### config.mk
export PLATFORM = asap7
export DESIGN_NAME = data_bus_arbiter
export DESIGN_NICKNAME = d
export VERILOG_FILES = /design/src/rtl/data_bus_arbiter.sv
export SDC_FILE = /design/constraint.sdc
export NUM_CORES = 1
export LEC_CHECK = 0
export CORE_UTILIZATION = 60
export CORNER = TC
export CTS_BUF_LIST = BUFx4_ASAP7_75t_R BUFx8_ASAP7_75t_R BUFx16f_ASAP7_75t_R
export CTS_CLUSTER_DIAMETER = 25
export DETAILED_ROUTE_END_ITERATION = 6
export DONT_BUFFER_PORTS = 1
export PLACE_DENSITY = 0.84
export RECOVER_POWER = 50
export SYNTH_ARGS = -nofsm -noshare
export SYNTH_HDL_FRONTEND = slang
export SYNTH_SLANG_ARGS = --single-unit
### constraint.sdc
# times in ps, capacitances in fF
create_clock -name Clk -period 250 [get_ports Clk]
set_input_delay 50 -clock Clk [delete_from_list [all_inputs] [get_ports Clk]]
set_output_delay 50 -clock Clk [all_outputs]
set_load 5 [all_outputs]
### src/rtl/data_bus_arbiter.sv
// Two-master arbiter for the single 8-bit data-memory port.
// Master 0 is the CPU load/store path, master 1 the peripheral/DMA master.
// Registered grants, round-robin tie break, bounded hold under contention,
// shared bus mux and registered read-valid strobes back to the owner.
module data_bus_arbiter #(
  parameter int ADDR_W   = 8,
  parameter int DATA_W   = 8,
  parameter int MAX_HOLD = 4
) (
  input  logic              Clk,
  input  logic              Rst,
  input  logic              i_Req0,
  input  logic [ADDR_W-1:0] i_Addr0,
  input  logic [DATA_W-1:0] i_Dout0,
  input  logic              i_RW0,
  input  logic              i_Req1,
  input  logic [ADDR_W-1:0] i_Addr1,
  input  logic [DATA_W-1:0] i_Dout1,
  input  logic              i_RW1,
  input  logic [DATA_W-1:0] i_Din,
  output logic              o_Gnt0,
  output logic              o_Gnt1,
  output logic [ADDR_W-1:0] o_Addr,
  output logic [DATA_W-1:0] o_Dout,
  output logic              o_RW,
  output logic [DATA_W-1:0] o_RdData,
  output logic              o_RdValid0,
  output logic              o_RdValid1
);

  localparam int HOLD_W = $clog2(MAX_HOLD + 1);
  localparam logic [HOLD_W-1:0] HOLD_LIMIT = HOLD_W'(MAX_HOLD - 1);

  typedef enum logic [1:0] {
    IDLE = 2'd0,
    OWN0 = 2'd1,
    OWN1 = 2'd2
  } state_t;

  state_t            state;
  logic              last;      // most recent owner: 0 = master 0, 1 = master 1
  logic [HOLD_W-1:0] hold_cnt;

  logic xfer0;
  logic xfer1;

  // A transfer happens only when the owner is actually requesting.
  assign xfer0 = o_Gnt0 & i_Req0;
  assign xfer1 = o_Gnt1 & i_Req1;

  // Arbitration FSM with registered grants and read-valid strobes.
  always_ff @(posedge Clk) begin
    if (Rst) begin
      state      <= IDLE;
      o_Gnt0     <= 1'b0;
      o_Gnt1     <= 1'b0;
      o_RdValid0 <= 1'b0;
      o_RdValid1 <= 1'b0;
      hold_cnt   <= '0;
      last       <= 1'b1;
    end else begin
      o_RdValid0 <= xfer0 & ~i_RW0;
      o_RdValid1 <= xfer1 & ~i_RW1;
      case (state)
        IDLE: begin
          if (i_Req0 && (!i_Req1 || last)) begin
            state    <= OWN0;
            o_Gnt0   <= 1'b1;
            o_Gnt1   <= 1'b0;
            last     <= 1'b0;
            hold_cnt <= '0;
          end else if (i_Req1) begin
            state    <= OWN1;
            o_Gnt0   <= 1'b0;
            o_Gnt1   <= 1'b1;
            last     <= 1'b1;
            hold_cnt <= '0;
          end
        end
        OWN0: begin
          if (!i_Req0) begin
            hold_cnt <= '0;
            if (i_Req1) begin
              state  <= OWN1;
              o_Gnt0 <= 1'b0;
              o_Gnt1 <= 1'b1;
              last   <= 1'b1;
            end else begin
              state  <= IDLE;
              o_Gnt0 <= 1'b0;
              o_Gnt1 <= 1'b0;
            end
          end else if (!i_Req1) begin
            hold_cnt <= '0;
          end else if (hold_cnt == HOLD_LIMIT) begin
            state    <= OWN1;
            o_Gnt0   <= 1'b0;
            o_Gnt1   <= 1'b1;
            last     <= 1'b1;
            hold_cnt <= '0;
          end else begin
            hold_cnt <= hold_cnt + HOLD_W'(1);
          end
        end
        OWN1: begin
          if (!i_Req1) begin
            hold_cnt <= '0;
            if (i_Req0) begin
              state  <= OWN0;
              o_Gnt0 <= 1'b1;
              o_Gnt1 <= 1'b0;
              last   <= 1'b0;
            end else begin
              state  <= IDLE;
              o_Gnt0 <= 1'b0;
              o_Gnt1 <= 1'b0;
            end
          end else if (!i_Req0) begin
            hold_cnt <= '0;
          end else if (hold_cnt == HOLD_LIMIT) begin
            state    <= OWN0;
            o_Gnt0   <= 1'b1;
            o_Gnt1   <= 1'b0;
            last     <= 1'b0;
            hold_cnt <= '0;
          end else begin
            hold_cnt <= hold_cnt + HOLD_W'(1);
          end
        end
        default: begin
          state    <= IDLE;
          o_Gnt0   <= 1'b0;
          o_Gnt1   <= 1'b0;
          hold_cnt <= '0;
        end
      endcase
    end
  end

  // Shared bus mux; idle and no-op cycles present a harmless read of address 0.
  always_comb begin
    o_Addr = '0;
    o_Dout = '0;
    o_RW   = 1'b0;
    if (xfer0) begin
      o_Addr = i_Addr0;
      o_Dout = i_Dout0;
      o_RW   = i_RW0;
    end else if (xfer1) begin
      o_Addr = i_Addr1;
      o_Dout = i_Dout1;
      o_RW   = i_RW1;
    end
  end

  assign o_RdData = i_Din;

endmodule

==> results.py, run 1 <==
metrics = {
    "routing": {
        "first_iter_violations": 19,
        "dr_wl_m4_um": 51,
        "postRouteAntennaNets": 0,
        "routed-via-count": 945,
        "wl_m2_um": 68,
        "routedWlPerCell_um": 2.25,
        "firstDrtPassIters": 4,
        "route.detailed.drc": 0,
        "m3_length_um": 109,
        "wirelength_um": 265,
        "viasPerCell": 8.01,
    },
    "clock_network": {
        "clk_path_buf_depth": 2,
        "cts_num_sinks": 8,
        "clkLatencyLatePin_ps": 46,
        "clk_pin_slew_ps": 13,
        "cts_tree": "done",
        "cts-root-buf": "BUFx4",
        "numCtsBuffers": 3,
        "htree_levels": 1,
    },
    "placement": {
        "gp_routability_congestion": 0.520,
        "dp_slack_ps": -0.555,
        "io_buffers": 0,
        "dp_hpwl_um": 202,
    },
    "timing": {
        "report.final.slew_viol_count": 0,
        "tightest_slew_ps": 55.5,
        "setup_tns_ps": -356,
        "relSlewSlack_pct": 82.7,
        "hold_viol_final": 0,
        "setup_viol": 17,
        "min_period_ps": 275,
        "skew_ps": 1.34,
        "hold_slack_ps": 7.83,
        "fmax_ghz": 3.64,
        "rsz0062_at_grt": "yes",
        "finalCritPeriodShare_pct": 110,
        "timing.final.ws_setup_ps": -24.6,
    },
    "logic_synthesis": {
        "ys_ff_latch": 8,
        "yosysUniqueCellTypes": 28,
        "ys_warn_count": 1,
        "yosysSeqAreaShare_pct": 21.3,
        "syn-num-nets": 139,
        "syn_inst": 93,
        "synthesis.area_um2": 10.9,
        "avgSynthCellArea_um2": 0.118,
    },
    "setup_path": {
        "cp_slowest_stage_delay_ps": 70,
        "crit_fanout": 8,
        "crit_type": "flop to output pin",
        "critPathSlowestCell": "DFFHQNx2",
        "worst_ep_arrival_time_ps": 225,
        "crit_chain": "INVx8 > OA211x2 > AO32x2",
        "start_kind": "flop",
        "critPathCaptureType": "output pin",
        "required_ps": 200,
    },
    "floorplanning": {
        "start_util_pct": 64.1,
        "io-pin-count": 75,
        "rows": 15,
        "core_area_um2": 17.1,
        "die_w_um": 6.27,
        "dieArea_um2": 39.3,
        "die_h_um": 6.27,
    },
    "layout": {
        "diodes": 0,
        "mostFrequentLayoutCell": "AO32x2",
        "fill_cells": 90,
        "layout_common_cells": "AO32x2 (17), INVx1 (8), BUFx3 (7)",
        "drive_above_1_share_pct": 52.3,
        "fin_util_pct": 68.8,
        "area_delta_synth_final_pct": 7.33,
        "nNetsFinal": 136,
    },
    "outcome": {
        "violations": "setup timing",
        "status": "finished, violations left",
    },
    "global_routing": {
        "grt_usage_pct": 8.00,
        "grt_pass1_vias": 942,
        "overflow": 0,
        "grt_pass1_wl_um": 384,
        "grt_max_degree": 28,
    },
    "pwr": {
        "finalPower_uw": 179,
        "ir_worst_vdd_uv": 4440,
        "power_density_mw_per_mm2": 15200,
        "p_leak_uw": 0.0105,
    },
    "min_path": {
        "hp-class": "primary input to flop",
    },
    "flow_run": {
        "max_cap_violations": 0,
    },
}
-- routing by layer --
| metal | share of wire, % | global-route usage [%] | vias up |
|---|---|---|---|
| M6 | 0 | 0.360 | 0 |
| M7 | 0 | 0 | - |
| M3 | 41 | 14.2 | 104 |
| M4 | 19 | 7.11 | 44 |
| M1 | - | - | 335 |
| M5 | 13 | 4.94 | 4 |
| M2 | 26 | 13.6 | 458 |
-- stage by stage --
| stage | area, um2 | cells |
|---|---|---|
| global route | 11.7 | 118 |
| CTS | 11.6 | 118 |
| finish | 11.7 | 118 |
| floorplan | 11.1 | 93 |
| global placement | 10.6 | 109 |
| detailed placement | 10.6 | 109 |
-- registers in the layout, summed over array words and instances (netlist names) --
name,count
hold_cnt,3
state,2
last,1
o_RdValid0,1
o_RdValid1,1
-- cells by family after synthesis --
kind of cell	after synthesis	synth area share, %
AO/OA/AOI/OAI	29	30.9
AND/OR/NAND/NOR	24	21.5
flip-flops	8	21.3
XOR/XNOR	3	4.40
buffers and inverters	29	21.9
-- cell type report --
class / instances / area (um2) / area share, %
Sequential cell: 8 / 2.36 / 20.1
Clock buffer: 3 / 0.306 / 2.61
Timing Repair Buffer: 9 / 0.948 / 8.07
Inverter: 10 / 0.554 / 4.72
Tap cell: 30 / 0.875 / 7.45
Multi-Input combinational cell: 58 / 6.69 / 57.0
-- worst max-delay path, delay by kind of cell, from the launching register on --
kind | cells | cell delay, ps
AO/OA/AOI/OAI | 2 | 97
flip-flops | 1 | 70
buffers and inverters | 1 | 11
-- path summary, 6_finish.rpt --
path / start / to / slack, ps / cells past startpoint
worst max-delay path: state[1] / o_Addr[0] / -25 / 3
worst min-delay path: i_Req0 / o_RdValid0 / 8 / 1
worst max register to register: state[1] / last / 3 / 6
worst min register to register: hold_cnt[2] / hold_cnt[2] / 55 / 1
-- repair_timing --
action,4_1_cts,5_1_grt
setup buffers,3,0
hold endpoints to repair,3,0
pin swaps,13,5
setup endpoints to repair,17,18
gates resized for setup,8,2
gates cloned,2,0
hold buffers,1,0
-- cells in the mapped netlist, drive strengths merged --
library cell | n | share of area (%)
AOI21 | 1 | 1.1
BUF | 19 | 17
AOI211 | 2 | 3.2
AND4 | 3 | 2.8
OR2 | 1 | 0.80
OAI21 | 1 | 1.1
AND5 | 1 | 1.1
INV | 10 | 5.1
OR3 | 4 | 3.2
AND3 | 3 | 2.4
NOR2 | 5 | 4.5
AO32 | 18 | 19
DFFHQN | 8 | 21
OA21 | 4 | 3.7
AO21 | 2 | 1.6
OR4 | 2 | 2.0
NAND3 | 1 | 1.5
XNOR2 | 1 | 1.5
NAND2 | 4 | 3.2
XOR2 | 2 | 2.9
OA211 | 1 | 1.1
-- report_power, final --
part / switching [uW] / leakage (uW) / internal, uW / total [uW]
sequential: 7.11 / 0.00188 / 45.9 / 53.0
clock: 13.0 / 0.000358 / 21.5 / 34.4
combinational: 50.5 / 0.00826 / 41.1 / 91.5
Note: power is estimated with default switching activity, not from simulation.
==> run 2, diff against run 1 <==
- BUFFER_PORTS_ARGS: not set -> -buffer_cell BUFx4_ASAP7_75t_R
- CORE_UTILIZATION: 60 -> 39
- DONT_BUFFER_PORTS: 1 -> not set
- PLACE_DENSITY: 0.84 -> 0.86
==> run 2 against run 1 <==
  * The run still ends with setup timing unresolved
  * Clock-buffer cell count unchanged
  * Non-clock buffer count grew 63
  * Combinational power increased by 55%
  * Die area rose by 35%
  * First-iteration DRC count increased by 84%
  * Flip-flop and latch count did not move
==> results.py, run 2 (same netlist as run 1, synthesis figures left out) <==
metrics = {
    "routing": {
        "viasPerCell": 6.53,
        "wirelength_um": 367,
        "route.detailed.drc": 0,
        "first_iter_violations": 35,
        "wl_m2_um": 110,
        "routedWlPerCell_um": 1.94,
        "dr_wl_m4_um": 81,
        "routed-via-count": 1235,
        "firstDrtPassIters": 2,
        "m3_length_um": 158,
        "postRouteAntennaNets": 0,
    },
    "layout": {
        "largest_reg_flops": 3,
        "nNetsFinal": 199,
        "mostFrequentLayoutCell": "BUFx4",
        "layout_common_cells": "BUFx4 (44), BUFx6f (20), AO32x2 (11), BUFx3 (11), INVx1 (8)",
        "layout_top_registers": "hold_cnt (3), state (2)",
        "fin_area_um2": 19.0,
        "regMostFlops": "hold_cnt",
        "drive_above_1_share_pct": 67.5,
        "area_delta_synth_final_pct": 73.7,
        "diodes": 0,
    },
    "floorplanning": {
        "dieArea_um2": 53.2,
        "io-pin-count": 75,
        "die_h_um": 7.30,
        "die_w_um": 7.30,
        "rows": 19,
        "core_area_um2": 26.9,
        "start_util_pct": 40.7,
    },
    "timing": {
        "rsz0062_at_grt": "yes",
        "skew_ps": 1.83,
        "tightest_slew_ps": 59.3,
        "finalCritPeriodShare_pct": 114,
        "relSlewSlack_pct": 81.5,
        "timing.final.ws_setup_ps": -36.2,
        "fmax_ghz": 3.49,
        "setup_viol": 17,
        "hold_viol_final": 0,
        "report.final.slew_viol_count": 0,
        "min_period_ps": 286,
        "setup_tns_ps": -565,
    },
    "pwr": {
        "ir_worst_vdd_uv": 5180,
        "finalPower_uw": 228,
        "power_density_mw_per_mm2": 12000,
        "p_leak_uw": 0.0219,
    },
    "clock_network": {
        "clk_pin_slew_ps": 14,
        "cts_num_sinks": 8,
        "clk_path_buf_depth": 2,
        "hold_buffers": 0,
        "cts_tree": "done",
        "cts-root-buf": "BUFx4",
        "numCtsBuffers": 3,
        "clkLatencyLatePin_ps": 47,
        "htree_levels": 1,
    },
    "global_routing": {
        "overflow": 0,
        "grt_usage_pct": 9.14,
        "grt_pass1_vias": 1235,
        "grt_max_degree": 27,
        "grt_pass1_wl_um": 590,
    },
    "flow_run": {
        "max_cap_violations": 0,
    },
    "placement": {
        "place_area_um2": 17.2,
        "dp_hpwl_um": 264,
        "io_buffers": 58,
        "gp_routability_congestion": 0.602,
    },
    "setup_path": {
        "rr_worst_depth": 6,
        "crit_type": "flop to output pin",
        "worst_ep_arrival_time_ps": 236,
        "crit_fanout": 8,
        "critPathCaptureType": "output pin",
        "start_kind": "flop",
        "required_ps": 200,
    },
    "outcome": {
        "status": "finished, violations left",
        "violations": "setup timing",
    },
    "min_path": {
        "hold_path_depth": 2,
        "hp-class": "primary input to flop",
    },
}
[run 2: cell types whose count changed in the layout (fill, tap and decap cells not counted)]
| cell | before | now |
|---|---|---|
| BUFx12f | 1 | 0 |
| AO32x1 | 1 | 7 |
| BUFx6f | 0 | 20 |
| BUFx2 | 1 | 0 |
| BUFx4 | 3 | 44 |
| DFFHQNx2 | 2 | 1 |
| BUFx3 | 7 | 11 |
| DFFHQNx1 | 6 | 7 |
| INVx3 | 0 | 1 |
| INVx2 | 1 | 0 |
| AO32x2 | 17 | 11 |
[run 2: final cells by class]
type / instances / area (um2)
clock buffer: 3 / 0.306
fill: 97 / 7.87
inverter: 10 / 0.569
multi-input combinational: 58 / 6.60
sequential: 8 / 2.35
tap: 38 / 1.11
timing repair buffer: 72 / 8.06
[run 2: layer usage]
layer,global-route usage [%],part of all wire (%)
M5,3.99,4.4
M6,0.373,0
M7,0,0
M2,15.1,30
M3,16.8,43
M4,9.50,22
[run 2: where the power goes]
group	total, uW	switching (uW)	internal (uW)
clock network	34.9	13.5	21.5
registers	51.0	5.38	45.6
logic	142	63.9	77.7
total	228	82.7	145
[run 2: per-stage QoR]
stage / util [%] / hold slack, ps / worst slack [ps] / std cells
after floorplan: - / 51.2 / -1.63 / 93
after global placement: 64.0 / 53.7 / -10.7 / 180
after detailed placement: 64.0 / 53.3 / -12.8 / 180
after CTS: 69.8 / 24.8 / -35.5 / 188
after global routing: 70.7 / 26.1 / -41.6 / 189
final: 70.7 / 25.2 / -36.2 / 189
[run 2: repair_timing]
| item | CTS | global route |
|---|---|---|
| setup buffers | 2 | 0 |
| cloned | 3 | 1 |
| gates resized for setup | 36 | 6 |
| pin swaps | 15 | 5 |
| hold endpoints to repair | 0 | 0 |
| setup endpoints to repair | 18 | 19 |
[run 2: worst max-delay path, stage by stage (launching register included)]
cell	delay [ps]
DFFHQNx2	71
INVx8	10
OA211x2	45
AO32x2	41
BUFx6f	21
[run 2: final timing paths]
kind	to	from	slack, ps
worst max register to register	last	state[1]	7
worst min-delay path	hold_cnt[2]	Rst	25
worst max-delay path	o_Dout[3]	state[1]	-36
worst min register to register	hold_cnt[2]	hold_cnt[2]	55
==> run 3, diff against run 2 <==
- CORE_ASPECT_RATIO: not set -> 0.8
==> run 3 against run 2 <==
  * The run still ends with setup timing unresolved
  * Via count down 2.4%
  * Hold slack better by 0.74 ps
  * Global-route usage is 0.13 points higher
  * Design area down 2.3%
  * Maximum frequency decreased by 0.53%
  * Critical path depth unchanged
  * Non-clock buffer count is 3 lower
  * Register-to-register slack got worse by 14 ps
  * Critical path type unchanged
  * Critical endpoint is now o_Dout[4]
  * Largest cell class unchanged
==> results.py, run 3 (same netlist as run 1, synthesis figures left out) <==
metrics = {
    "routing": {
        "routed-via-count": 1205,
        "route.detailed.drc": 0,
        "postRouteAntennaNets": 0,
        "routedWlPerCell_um": 2.08,
        "viasPerCell": 6.62,
        "wirelength_um": 378,
        "firstDrtPassIters": 3,
        "first_iter_violations": 40,
    },
    "setup_path": {
        "rrSetupSlack_ps": -7,
        "r2r-end": "last",
        "required_ps": 200,
        "rr_worst_depth": 6,
        "critPathCaptureType": "output pin",
        "crit_type": "flop to output pin",
        "r2r-start": "state[0]",
        "crit_fanout": 8,
        "start_kind": "flop",
        "worst_ep_arrival_time_ps": 238,
        "crit_path_start": "state[1]",
    },
    "layout": {
        "layout_common_cells": "BUFx4 (44), BUFx6f (19), AO32x2 (11)",
        "regMostFlops": "hold_cnt",
        "diodes": 0,
        "final_cells": 182,
        "largest_reg_flops": 3,
        "mostFrequentLayoutCell": "BUFx4",
        "fin_util_pct": 68.7,
        "nNetsFinal": 196,
        "fin_area_um2": 18.6,
        "area_delta_synth_final_pct": 69.7,
        "drive_above_1_share_pct": 67.6,
        "layout_top_registers": "hold_cnt (3), state (2)",
    },
    "global_routing": {
        "grt_usage_pct": 9.27,
        "m2_usage_pct": 17.2,
        "overflow": 0,
        "gr-max-usage-layer": "M3",
        "grtUsagem3_pct": 18.1,
        "grt_pass1_vias": 1207,
        "grt_use_m4_pct": 3.66,
        "grt_max_degree": 27,
        "grt_pass1_wl_um": 581,
    },
    "outcome": {
        "violations": "setup timing",
        "status": "finished, violations left",
    },
    "placement": {
        "gp_routability_congestion": 0.472,
        "io_buffers": 58,
        "place_area_um2": 16.9,
        "dp_hpwl_um": 262,
        "dp_cells": 175,
    },
    "clock_network": {
        "cts_num_sinks": 8,
        "clkLatencyLatePin_ps": 47,
        "numCtsBuffers": 3,
        "clk_path_buf_depth": 2,
        "hold_buffers": 0,
        "clk_pin_slew_ps": 14,
        "htree_levels": 1,
        "cts_tree": "done",
        "cts-root-buf": "BUFx4",
    },
    "pwr": {
        "power_density_mw_per_mm2": 12200,
        "ir_worst_vdd_uv": 7890,
        "p_leak_uw": 0.0213,
    },
    "timing": {
        "rsz0062_at_grt": "yes",
        "report.final.slew_viol_count": 0,
        "setup_viol": 19,
        "hold_viol_final": 0,
        "skew_ps": 2.09,
        "min_period_ps": 288,
        "finalCritPeriodShare_pct": 115,
        "timing.final.ws_setup_ps": -37.7,
        "tightest_slew_ps": 57.6,
        "fmax_ghz": 3.48,
        "relSlewSlack_pct": 82.0,
    },
    "floorplanning": {
        "die_w_um": 7.92,
        "rows": 17,
        "start_util_pct": 40.5,
        "dieArea_um2": 53.3,
        "core_area_um2": 27.0,
        "io-pin-count": 75,
        "die_h_um": 6.74,
    },
    "min_path": {
        "hp-class": "primary input to flop",
        "hold_end": "hold_cnt[2]",
        "hp-start": "Rst",
        "hold_path_depth": 2,
    },
    "flow_run": {
        "max_cap_violations": 0,
    },
}
==> run 3: cell types whose count changed in the layout (fill, tap and decap cells not counted) <==
cell | before | now
BUFx6f | 20 | 19
INVx2 | 0 | 1
INVx3 | 1 | 0
AND3x2 | 0 | 1
BUFx3 | 11 | 9
AND3x1 | 3 | 2
==> run 3: how the worst max path moves through the flow <==
| stage | endpoint |
|---|---|
| after floorplan | o_Addr[0] |
| after global placement | o_Dout[3] |
| after detailed placement | o_Addr[2] |
| after CTS | o_Dout[4] |
| after global routing | o_Dout[4] |
| final | o_Dout[4] |
==> run 3: layout make-up <==
class	instances	area (um2)
timing repair buffer	69	7.74
multi-input combinational	58	6.62
clock buffer	3	0.306
tap	34	0.991
fill	121	8.46
inverter	10	0.554
sequential	8	2.35
==> run 3: repair_timing <==
| item | CTS | global route |
|---|---|---|
| resized for setup | 34 | 6 |
| pin swaps | 17 | 6 |
| setup buffers | 0 | 2 |
| gates cloned | 2 | 0 |
| setup endpoints to repair | 17 | 19 |
==> run 3: metal layers <==
metal	routed length [um]	vias to the layer above
M1	-	455
M2	102	574
M3	171	112
M4	38	64
M5	65	0
M6	0	0
M7	0	-
==> run 3: power breakdown <==
part           total (uW)  internal [uW]  switching [uW]
clock                35.4           21.5            13.9
combinational         138           75.1            62.9
sequential           52.3           45.6            6.70
==> run 3: critical path: stages, from the launching register on <==
cell and delay (ps):
DFFHQNx2 70, INVx8 11, OA211x2 46, AO32x2 42, BUFx6f 21
==> run 3: per-stage QoR <==
stage | power, uW | hold slack [ps] | worst slack (ps) | TNS [ps]
after floorplan | 145 | 51.2 | -1.63 | -16.3
after global placement | 172 | 53.3 | -9.97 | -122
after detailed placement | 174 | 53.9 | -14.2 | -183
after CTS | 220 | 25.6 | -41.1 | -647
after global routing | 232 | 26.2 | -41.8 | -677
final | 226 | 25.9 | -37.7 | -600
